## src/rtl/nd_1to2_if.sv

```systemverilog
// ---------------------------------------------------------------------------
// nd_1to2_if
// Purpose : one NS message channel (four-phase req/ack) carrying an
//           address / data / redundancy message.
// Signals : addr [ASZ]  message address
//           data [DSZ]  message payload
//           red  [RSZ]  message redundancy field
//           req         request, driven by the sender
//           ack         acknowledge, driven by the receiver
// Modports: master = message sender, slave = message receiver.
// ---------------------------------------------------------------------------
interface nd_1to2_if #(
  parameter int ASZ = 8,
  parameter int DSZ = 8,
  parameter int RSZ = 8
) ();

  logic [ASZ-1:0] addr;
  logic [DSZ-1:0] data;
  logic [RSZ-1:0] red;
  logic           req;
  logic           ack;

  modport master (output addr, output data, output red, output req, input ack);
  modport slave  (input addr, input data, input red, input req, output ack);

endinterface

```

## src/rtl/nd_1to2.sv

```systemverilog
// ---------------------------------------------------------------------------
// nd_1to2
// Purpose : address-routed 1-to-2 splitter for the NS message network.
//           Messages arrive on one four-phase req/ack channel, are steered
//           by address into one of two FIFOs (addr < 2**(ASZ-1) -> snd0,
//           otherwise snd1) and each FIFO drains on its own output channel.
// Ports   : i_clk    clock, all state changes on the rising edge
//           reset    synchronous reset, active low
//           ready    block initialised and operating
//           err_cnt  count of dropped corrupt messages (saturates at 255)
//           rcv0     input channel  (slave modport)
//           snd0     output channel 0 (master modport)
//           snd1     output channel 1 (master modport)
// Config  : define NS_1TO2_REDUN_CHECK_EN to drop messages whose red field
//           differs from (addr + data) mod 2**RSZ. Without it every message
//           is routed and err_cnt is tied to zero.
// ---------------------------------------------------------------------------
module nd_1to2 #(
  parameter int FSZ = 4,   // per-output FIFO depth, power of two, >= 2
  parameter int ASZ = 8,   // address width (>= 1)
  parameter int DSZ = 8,   // data width
  parameter int RSZ = 8    // redundancy width
) (
  input  logic        i_clk,
  input  logic        reset,
  output logic        ready,
  output logic [7:0]  err_cnt,
  nd_1to2_if.slave    rcv0,
  nd_1to2_if.master   snd0,
  nd_1to2_if.master   snd1
);

  localparam int MW = ASZ + DSZ + RSZ;   // stored message width
  localparam int AW = $clog2(FSZ);       // FIFO slot index width
  localparam int PW = AW + 1;            // pointer width, extra wrap bit
  localparam logic [PW-1:0] P_ONE = {{(PW-1){1'b0}}, 1'b1};

  typedef enum logic [1:0] {
    S_IDLE         = 2'd0,
    S_REQ          = 2'd1,
    S_WAIT_ACK_LOW = 2'd2
  } state_t;

  // FIFO is full when the pointers differ only in the wrap bit
  function automatic logic f_full(input logic [PW-1:0] wp, input logic [PW-1:0] rp);
    return (wp[PW-1] != rp[PW-1]) && (wp[AW-1:0] == rp[AW-1:0]);
  endfunction

  function automatic logic f_empty(input logic [PW-1:0] wp, input logic [PW-1:0] rp);
    return (wp == rp);
  endfunction

`ifdef NS_1TO2_REDUN_CHECK_EN
  localparam int SW = ASZ + DSZ + RSZ + 1;  // wide enough for the sum

  // expected redundancy: zero-extended addr + zero-extended data, mod 2**RSZ
  function automatic logic [RSZ-1:0] f_red_expected(input logic [ASZ-1:0] a,
                                                     input logic [DSZ-1:0] d);
    logic [SW-1:0] s;
    s = SW'(a) + SW'(d);
    return s[RSZ-1:0];
  endfunction
`endif

  logic           r_ready;
  logic           r_ack;
  logic           w_new_req;
  logic           w_sel;
  logic           w_red_ok;
  logic           w_tgt_full;
  logic           w_accept;
  logic [1:0]     w_push;
  logic [1:0]     w_full;
  logic [1:0]     w_req;
  logic [1:0]     w_snd_ack;
  logic [MW-1:0]  w_in_msg;
  logic [MW-1:0]  w_msg [2];

  assign w_snd_ack = {snd1.ack, snd0.ack};

  // Input-side decode: new request, routing target, integrity, push strobes
  always_comb begin
    w_new_req = r_ready & rcv0.req & ~r_ack;
    // addr >= 2**(ASZ-1) is exactly "MSB set" for an unsigned ASZ-bit value
    w_sel     = rcv0.addr[ASZ-1];
    w_in_msg  = {rcv0.addr, rcv0.data, rcv0.red};
`ifdef NS_1TO2_REDUN_CHECK_EN
    w_red_ok  = (rcv0.red == f_red_expected(rcv0.addr, rcv0.data));
`else
    w_red_ok  = 1'b1;
`endif
    w_tgt_full = w_sel ? w_full[1] : w_full[0];
    // a corrupt message is acked (and dropped) even if its FIFO is full
    w_accept   = w_new_req & (~w_red_ok | ~w_tgt_full);
    w_push     = 2'b00;
    if (w_new_req && w_red_ok && !w_tgt_full) begin
      if (w_sel) begin
        w_push = 2'b10;
      end else begin
        w_push = 2'b01;
      end
    end else begin
      w_push = 2'b00;
    end
  end

  // Ready flag and input acknowledge; ack drops once req has been released
  always_ff @(posedge i_clk) begin
    if (!reset) begin
      r_ready <= 1'b0;
      r_ack   <= 1'b0;
    end else begin
      r_ready <= 1'b1;
      if (w_accept) begin
        r_ack <= 1'b1;
      end else if (r_ack && !rcv0.req) begin
        r_ack <= 1'b0;
      end else begin
        r_ack <= r_ack;
      end
    end
  end

`ifdef NS_1TO2_REDUN_CHECK_EN
  logic [7:0] r_err_cnt;

  // Saturating count of corrupt messages dropped on the write edge
  always_ff @(posedge i_clk) begin
    if (!reset) begin
      r_err_cnt <= 8'd0;
    end else if (w_new_req && !w_red_ok && (r_err_cnt != 8'd255)) begin
      r_err_cnt <= r_err_cnt + 8'd1;
    end else begin
      r_err_cnt <= r_err_cnt;
    end
  end

  assign err_cnt = r_err_cnt;
`else
  assign err_cnt = 8'd0;
`endif

  assign ready     = r_ready;
  assign rcv0.ack  = r_ack;

  // Per-output FIFO and four-phase sender
  for (genvar g = 0; g < 2; g++) begin : g_out
    logic [MW-1:0] r_mem [FSZ];
    logic [PW-1:0] r_wp;
    logic [PW-1:0] r_rp;
    logic [MW-1:0] r_msg;
    logic          r_req;
    state_t        r_state;
    state_t        w_next;
    logic          w_pop;
    logic          w_fifo_empty;

    assign w_fifo_empty = f_empty(r_wp, r_rp);
    assign w_full[g]    = f_full(r_wp, r_rp);
    assign w_req[g]     = r_req;
    assign w_msg[g]     = r_msg;

    // FIFO storage; contents are don't-care while the pointers say empty
    always_ff @(posedge i_clk) begin
      if (w_push[g]) begin
        r_mem[r_wp[AW-1:0]] <= w_in_msg;
      end else begin
        r_mem[r_wp[AW-1:0]] <= r_mem[r_wp[AW-1:0]];
      end
    end

    // FIFO pointers, wrapping modulo 2*FSZ
    always_ff @(posedge i_clk) begin
      if (!reset) begin
        r_wp <= {PW{1'b0}};
        r_rp <= {PW{1'b0}};
      end else begin
        r_wp <= w_push[g] ? (r_wp + P_ONE) : r_wp;
        r_rp <= w_pop     ? (r_rp + P_ONE) : r_rp;
      end
    end

    // Sender next-state: load+pop from IDLE, then wait for ack high and low
    always_comb begin
      w_next = r_state;
      w_pop  = 1'b0;
      if (r_ready) begin
        case (r_state)
          S_IDLE: begin
            if (!w_fifo_empty) begin
              w_next = S_REQ;
              w_pop  = 1'b1;
            end else begin
              w_next = S_IDLE;
            end
          end
          S_REQ: begin
            if (w_snd_ack[g]) begin
              w_next = S_WAIT_ACK_LOW;
            end else begin
              w_next = S_REQ;
            end
          end
          S_WAIT_ACK_LOW: begin
            if (!w_snd_ack[g]) begin
              w_next = S_IDLE;
            end else begin
              w_next = S_WAIT_ACK_LOW;
            end
          end
          default: begin
            w_next = S_IDLE;
          end
        endcase
      end else begin
        w_next = S_IDLE;
        w_pop  = 1'b0;
      end
    end

    // Sender state, request and output message registers
    always_ff @(posedge i_clk) begin
      if (!reset) begin
        r_state <= S_IDLE;
        r_req   <= 1'b0;
        r_msg   <= {MW{1'b0}};
      end else begin
        r_state <= w_next;
        r_req   <= (w_next == S_REQ);
        if (w_pop) begin
          r_msg <= r_mem[r_rp[AW-1:0]];
        end else begin
          r_msg <= r_msg;
        end
      end
    end
  end

  assign snd0.addr = w_msg[0][MW-1 -: ASZ];
  assign snd0.data = w_msg[0][DSZ+RSZ-1 -: DSZ];
  assign snd0.red  = w_msg[0][RSZ-1:0];
  assign snd0.req  = w_req[0];

  assign snd1.addr = w_msg[1][MW-1 -: ASZ];
  assign snd1.data = w_msg[1][DSZ+RSZ-1 -: DSZ];
  assign snd1.red  = w_msg[1][RSZ-1:0];
  assign snd1.req  = w_req[1];

endmodule

```

## src/flat_wrapper.sv

```systemverilog
// flat-port wrapper written by rule: the top's interface ports become plain ports
module nd_1to2_flat 
#(
  parameter int FSZ = 4,                                               
  parameter int ASZ = 8,                          
  parameter int DSZ = 8,                
  parameter int RSZ = 8                       
)
  (i_clk, reset, ready, err_cnt, rcv0_addr, rcv0_data, rcv0_red, rcv0_req, rcv0_ack, snd0_addr, snd0_data, snd0_red, snd0_req, snd0_ack, snd1_addr, snd1_data, snd1_red, snd1_req, snd1_ack);
  nd_1to2_if #(.ASZ(ASZ), .DSZ(DSZ), .RSZ(RSZ)) rcv0_i ();
  nd_1to2_if #(.ASZ(ASZ), .DSZ(DSZ), .RSZ(RSZ)) snd0_i ();
  nd_1to2_if #(.ASZ(ASZ), .DSZ(DSZ), .RSZ(RSZ)) snd1_i ();
  input  logic i_clk;
  input  logic reset;
  output logic ready;
  output logic [7:0] err_cnt;
  input wire logic [$bits(rcv0_i.addr)-1:0] rcv0_addr;
  input wire logic [$bits(rcv0_i.data)-1:0] rcv0_data;
  input wire logic [$bits(rcv0_i.red)-1:0] rcv0_red;
  input wire logic [$bits(rcv0_i.req)-1:0] rcv0_req;
  output wire logic [$bits(rcv0_i.ack)-1:0] rcv0_ack;
  output wire logic [$bits(snd0_i.addr)-1:0] snd0_addr;
  output wire logic [$bits(snd0_i.data)-1:0] snd0_data;
  output wire logic [$bits(snd0_i.red)-1:0] snd0_red;
  output wire logic [$bits(snd0_i.req)-1:0] snd0_req;
  input wire logic [$bits(snd0_i.ack)-1:0] snd0_ack;
  output wire logic [$bits(snd1_i.addr)-1:0] snd1_addr;
  output wire logic [$bits(snd1_i.data)-1:0] snd1_data;
  output wire logic [$bits(snd1_i.red)-1:0] snd1_red;
  output wire logic [$bits(snd1_i.req)-1:0] snd1_req;
  input wire logic [$bits(snd1_i.ack)-1:0] snd1_ack;
  assign rcv0_i.addr = rcv0_addr;
  assign rcv0_i.data = rcv0_data;
  assign rcv0_i.red = rcv0_red;
  assign rcv0_i.req = rcv0_req;
  assign rcv0_ack = rcv0_i.ack;
  assign snd0_addr = snd0_i.addr;
  assign snd0_data = snd0_i.data;
  assign snd0_red = snd0_i.red;
  assign snd0_req = snd0_i.req;
  assign snd0_i.ack = snd0_ack;
  assign snd1_addr = snd1_i.addr;
  assign snd1_data = snd1_i.data;
  assign snd1_red = snd1_i.red;
  assign snd1_req = snd1_i.req;
  assign snd1_i.ack = snd1_ack;
  nd_1to2 #(.FSZ(FSZ), .ASZ(ASZ), .DSZ(DSZ), .RSZ(RSZ)) u_core (.i_clk(i_clk), .reset(reset), .ready(ready), .err_cnt(err_cnt), .rcv0(rcv0_i), .snd0(snd0_i), .snd1(snd1_i));
endmodule
```

## config.mk

```make
export PLATFORM = asap7
export DESIGN_NAME = nd_1to2_flat
export DESIGN_NICKNAME = d
export VERILOG_FILES = /design/src/rtl/nd_1to2_if.sv /design/src/rtl/nd_1to2.sv /design/src/flat_wrapper.sv
export SDC_FILE = /design/constraint.sdc
export NUM_CORES = 1
export LEC_CHECK = 0
export ABC_AREA = 1
export BUFFER_PORTS_ARGS = -buffer_cell BUFx2_ASAP7_75t_R
export CAP_MARGIN = 0
export CORE_ASPECT_RATIO = 1.2
export CORE_UTILIZATION = 50
export CORNER = BC
export CTS_BUF_LIST = BUFx8_ASAP7_75t_R
export DETAILED_ROUTE_END_ITERATION = 8
export GPL_TIMING_DRIVEN = 0
export PLACE_DENSITY = 0.7
export RECOVER_POWER = 50
export SYNTH_ARGS = -nofsm -noshare
export SYNTH_HDL_FRONTEND = slang
export SYNTH_SLANG_ARGS = --single-unit
```

## constraint.sdc

```tcl
# times in ps, capacitances in fF
create_clock -name i_clk -period 190 [get_ports i_clk]
set_input_delay 9.5 -clock i_clk [delete_from_list [all_inputs] [get_ports i_clk]]
set_output_delay 9.5 -clock i_clk [all_outputs]
set_load 0.5 [all_outputs]
```

==> metrics.yaml, run 1 <==
outcome:
  status: "complete, but fails checks"
  violations: "negative setup slack"
global_route:
  grt-ovfl-total: 0
  grt_max_degree: 14
  grt.total_usage_pct: 11.3
  grt_pass1_wl_um: 6450
  first_global_vias: 12000
power:
  ir_drop_mv: 7.07
  powerDensity_mw_per_mm2: 24800
  p_total_mw: 5.78
  p_leak_nw: 161
sta:
  final_max_slew_viol_count: 0
  skew_ps: 5.08
  setup_viol: 247
  min_period_ps: 212
  fmax_ghz: 4.72
  period_share_pct: 111
  relSlewSlack_pct: 76.9
  finalSetupTns_ps: -3402
  max_slew.worst_pin.slew_ps: 73.8
  final.setup.worst_slack_ps: -21.7
  rsz0062_at_grt: "true"
  hold_violations: 0
yosys:
  yosysUniqueCellTypes: 29
  ys_ff_latch: 258
  netlist.area_leader.share_pct: 40.4
  netlist_area_um2: 186
  ys_seq_area_share_pct: 40.4
  yosys_warnings: 1
  synth_top_area_cell: "DFFHQNx1"
  syn_area_per_cell_um2: 0.132
  synthTopCellsByArea: "DFFHQNx1 (40%), OAI21x1 (12%), NAND2x1 (7.7%), AO21x1 (6.9%), AOI21x1 (6.5%)"
  synth_cells: 1410
clocking:
  cts_made_buffers: 29
  clock-root-buffer: "BUFx8"
  cts_max_path_buffers: 3
  clk_pin_slew_worst_paths_ps: 14
  cts_tree: "done"
  cts_num_sinks: 258
  htree_levels: 1
  clk_latency_ps: 65
floorplanning:
  core-area_um2: 370
  rows: 78
  io-pin-count: 89
  die_x_um: 19.6
  die_y_um: 23.1
  start_util_pct: 50.4
  die_area_um2: 454
layout:
  drive_gt1_share_pct: 31.1
  final_cell_mix: "DFFHQNx1 (256), INVx1 (243), BUFx2 (211)"
  nFillCells: 1812
  syn2layout_area_growth_pct: 25.0
  final_common_cell: "DFFHQNx1"
  final_core_util_pct: 63.0
  nets: 1729
  diodes: 0
worst_setup_path:
  cp-start-kind: "register"
  crit_arrival_ps: 262
  crit_fanout: 5
  critPathCaptureType: "register"
  worstPathRequired_ps: 240
  worstSetupPathType: "register to register"
drt:
  wire_per_inst_um: 2.32
  antenna_left: 0
  dr.pass1.iters: 4
  drt_iter0_drc: 230
  via_per_inst: 6.93
  vias: 13000
  post-route-drc-count: 0
  wl_um: 4350
placed_design:
  port_buffers: 57
  dp_hpwl_um: 2820
  gp_congestion: 0.581
job:
  maxCapViolCount: 0
min_path:
  hp-class: "input port to register"
[cell families after synthesis]
family          share of synthesized area [%]
buf+inv                                  11.5
simple gates                             16.2
compound gates                           30.5
xor+xnor                                 1.30
other cells                            0.0235
flops                                    40.4
[flip-flops by register name (all words and copies together) (netlist names)]
name,cells
u_core.g_out.r_rp,6
u_core.ready,1
u_core.g_out.r_wp,6
u_core.g_out.r_msg,48
u_core.g_out.r_state,4
u_core.rcv0.ack,1
u_core.g_out.r_mem,192
[worst max-delay path, stage by stage, from the launching register on]
cell      delay (ps)
DFFHQNx2          46
XOR2x2            29
NAND2x1            7
OAI21x1           18
NOR2x2            22
BUFx3             21
BUFx6f            13
BUFx6f            13
AO21x1            18
OAI21x1            6
[area by class of cell]
class                   instances  area, um2  share of cell area (%)
well taps                     156       4.55                    1.95
tie cells                       8      0.350                   0.150
plain buffers                 122       14.8                    6.34
clock buffers                  35       6.12                    2.63
multi-input cells             786       95.0                    40.8
repair inverters                1     0.0583                  0.0250
clock inverters                14      0.627                   0.269
inverters                     239       10.7                    4.57
flip-flops and latches        258       75.3                    32.3
repair buffers                255       25.6                    11.0
[report_power, final]
part	switching [mW]	internal [mW]	total [mW]
Sequential	0.161	2.53	2.69
Clock	0.727	0.844	1.57
Combinational	0.846	0.668	1.51
[path summary, 6_finish.rpt]
path                                          startpoint                                      to  cells past startpoint  slack (ps)
hold reg to reg   u_core.g_out[0].r_mem[0][23]$_DFFE_PP_  u_core.g_out[0].r_mem[0][23]$_DFFE_PP_                      1          34
hold / removal                              rcv0_addr[1]  u_core.g_out[0].r_mem[1][17]$_DFFE_PP_                      6           3
setup / recovery    u_core.g_out[1].r_wp[2]$_SDFFE_PN0P_  u_core.g_out[1].r_mem[1][10]$_DFFE_PP_                      9         -22
setup reg to reg    u_core.g_out[1].r_wp[2]$_SDFFE_PN0P_  u_core.g_out[1].r_mem[1][10]$_DFFE_PP_                      9         -22
[cells in the mapped netlist (all sizes together)]
| master | count |
|---|---|
| NAND3 | 71 |
| DFFHQN | 258 |
| OR4 | 1 |
| AND4 | 2 |
| AND3 | 9 |
| AOI221 | 48 |
| AOI21 | 104 |
| AO21 | 146 |
| AND2 | 8 |
| INV | 239 |
| NOR2 | 22 |
| XNOR2 | 7 |
| OA21 | 5 |
| NOR3 | 1 |
| OAI21 | 186 |
| XOR2 | 8 |
| NAND2 | 166 |
| BUF | 128 |
| TIELO | 1 |
[metal layers]
metal	GRT usage (%)	vias to the layer above	wire length [um]
M7	0	-	3
M6	0	2	1
M5	2.11	4	114
M4	1.81	110	309
M3	26.0	571	2360
M2	24.3	7187	1560
M1	-	5116	-
[what timing repair did]
item | CTS | global route
hold buffers | 89 | 0
setup endpoints to repair | 240 | 250
cloned | 23 | 11
setup buffers | 52 | 30
endpoints found under the hold margin | 197 | 0
pin swaps | 25 | 68
resized for setup | 162 | 100
[through the flow]
| stage | cell area (um2) | hold slack (ps) | cells | setup WS (ps) |
|---|---|---|---|---|
| global placement | 198 | 12.5 | 1630 | -34.0 |
| global route | 233 | 1.60 | 1874 | -25.7 |
| detailed placement | 198 | 12.5 | 1630 | -34.6 |
| finish | 233 | 2.85 | 1874 | -21.7 |
| floorplan | 189 | 0.302 | 1417 | -11.9 |
| CTS | 225 | 0.440 | 1841 | -18.7 |
Power figures use the tool's default switching activity.
==> run 2, diff against run 1 <==
Settings changed: CTS_BUF_LIST BUFx8_ASAP7_75t_R to not set.
==> run 2 against run 1 <==
Largest cell class unchanged. Maximum frequency hardly changed. Critical path depth stayed put. Non-clock buffer count is 22 higher. Hold slack better by 0.40 ps. The flow still finishes with violations (negative setup slack). Global-route usage is 0.12 points higher. Sequential power hardly changed. Combinational power hardly changed. Core utilization is 0.079 points lower. Register-to-register slack hardly changed. Wire length is 0.76% lower. Worst setup slack worse by 0.089 ps.
==> metrics.yaml, run 2 (same netlist as run 1, synthesis figures left out) <==
outcome:
  status: "complete, but fails checks"
  violations: "negative setup slack"
drt:
  drt_iter0_drc: 227
  antenna_left: 0
  dr.pass1.iters: 4
  vias: 13100
  post-route-drc-count: 0
  via_per_inst: 6.90
  dr_wl_m4_um: 309
  wl_um: 4320
  routed-wl-m3_um: 2340
  wire_per_inst_um: 2.28
  drt-m2-wl_um: 1550
worst_setup_path:
  critPathCaptureType: "register"
  crit_arrival_ps: 275
  worstPathRequired_ps: 253
  worstSetupPathType: "register to register"
  cp-start-kind: "register"
  reg2reg_slack_ps: -22
  startpoint: "u_core.g_out[1].r_wp[2]$_SDFFE_PN0P_"
  crit_fanout: 8
  rr_startpoint: "u_core.g_out[1].r_wp[2]$_SDFFE_PN0P_"
layout:
  nets: 1751
  diodes: 0
  syn2layout_area_growth_pct: 24.9
  final_common_cell: "DFFHQNx1"
  drive_gt1_share_pct: 31.9
  largest_reg_flops: 192
  final_cell_mix: "DFFHQNx1 (256), BUFx2 (248), INVx1 (232)"
  finalNonFillerCells: 1896
floorplanning:
  die_x_um: 19.6
  die_y_um: 23.1
  core-area_um2: 370
  start_util_pct: 50.4
  rows: 78
  die_area_um2: 454
  io-pin-count: 89
min_path:
  holdCritStartpoint: "rcv0_addr[1]"
  hp-class: "input port to register"
global_route:
  grt.total_usage_pct: 11.4
  grt-ovfl-total: 0
  grt_pass1_wl_um: 6530
  grt_max_degree: 14
  first_global_vias: 12200
sta:
  final_max_slew_viol_count: 0
  hold_violations: 0
  setup_viol: 236
  fmax_ghz: 4.72
  period_share_pct: 111
  relSlewSlack_pct: 77.2
  hold_slack_ps: 3.25
  min_period_ps: 212
  skew_ps: 6.04
  max_slew.worst_pin.slew_ps: 72.9
  finalSetupTns_ps: -3132
  final.setup.worst_slack_ps: -21.8
  rsz0062_at_grt: "true"
clocking:
  clock-root-buffer: "BUFx4"
  htree_levels: 1
  clk_pin_slew_worst_paths_ps: 13
  clk_latency_ps: 76
  cts_made_buffers: 29
  cts_max_path_buffers: 3
  cts_num_sinks: 258
  cts_tree: "done"
placed_design:
  port_buffers: 57
  dpl.cell_count: 1630
  gp_congestion: 0.581
  dp_hpwl_um: 2820
power:
  powerDensity_mw_per_mm2: 24900
  ir_drop_mv: 6.74
  p_leak_nw: 158
  p_total_mw: 5.80
job:
  maxCapViolCount: 0
## run 2: layout make-up
type | instances | area [um2]
Clock buffer | 49 | 6.74
Tap cell | 156 | 4.55
Buffer | 124 | 15.0
Sequential cell | 258 | 75.3
Timing Repair Buffer | 275 | 26.0
Inverter | 239 | 10.7
Multi-Input combinational cell | 787 | 94.1
Fill cell | 1852 | 137
Tie cell | 8 | 0.350
## run 2: stage by stage
step                      cell area [um2]  worst slack, ps  utilization, %
final                                 233            -21.8            63.0
after global routing                  233            -30.2            63.0
after CTS                             227            -18.2            61.4
after detailed placement              198            -34.6            53.6
after global placement                198            -34.0            53.6
after floorplan                       189            -11.9               -
## run 2: critical path, cell delays in order (launching register included)
cell and delay [ps]:
DFFHQNx2 46, XOR2x2 27, NAND2x1 7, OAI21x1 17, NOR2x2 24, NAND2x2 16
BUFx6f 19, BUFx12f 17, NAND2x2 8, OAI21x1 6
## run 2: worst paths after layout
kind,to,depth (start not counted)
setup / recovery,u_core.g_out[1].r_mem[3][19]$_DFFE_PP_,9
hold / removal,u_core.g_out[0].r_mem[3][17]$_DFFE_PP_,6
setup reg to reg,u_core.g_out[1].r_mem[3][19]$_DFFE_PP_,9
hold reg to reg,u_core.g_out[1].r_mem[0][23]$_DFFE_PP_,1
## run 2: repair_timing
item,CTS,global route
gates cloned,24,10
hold buffers,116,0
endpoints found under the hold margin,200,0
gates resized for setup,151,86
setup buffers,56,20
endpoints found under the setup margin,240,249
pin swaps,41,41
## run 2: per-layer routing
| metal | up-vias | global-route usage (%) |
|---|---|---|
| M5 | 2 | 2.27 |
| M7 | - | 0 |
| M1 | 5164 | - |
| M2 | 7195 | 24.6 |
| M4 | 117 | 1.81 |
| M3 | 600 | 26.1 |
| M6 | 0 | 0 |
## run 2: power breakdown
group / internal [mW] / total, mW / switching (mW) / leakage, nW
Clock: 0.854 / 1.58 / 0.724 / 5.50
Sequential: 2.53 / 2.69 / 0.160 / 41.3
Combinational: 0.680 / 1.53 / 0.845 / 111
Total: 4.07 / 5.80 / 1.73 / 158
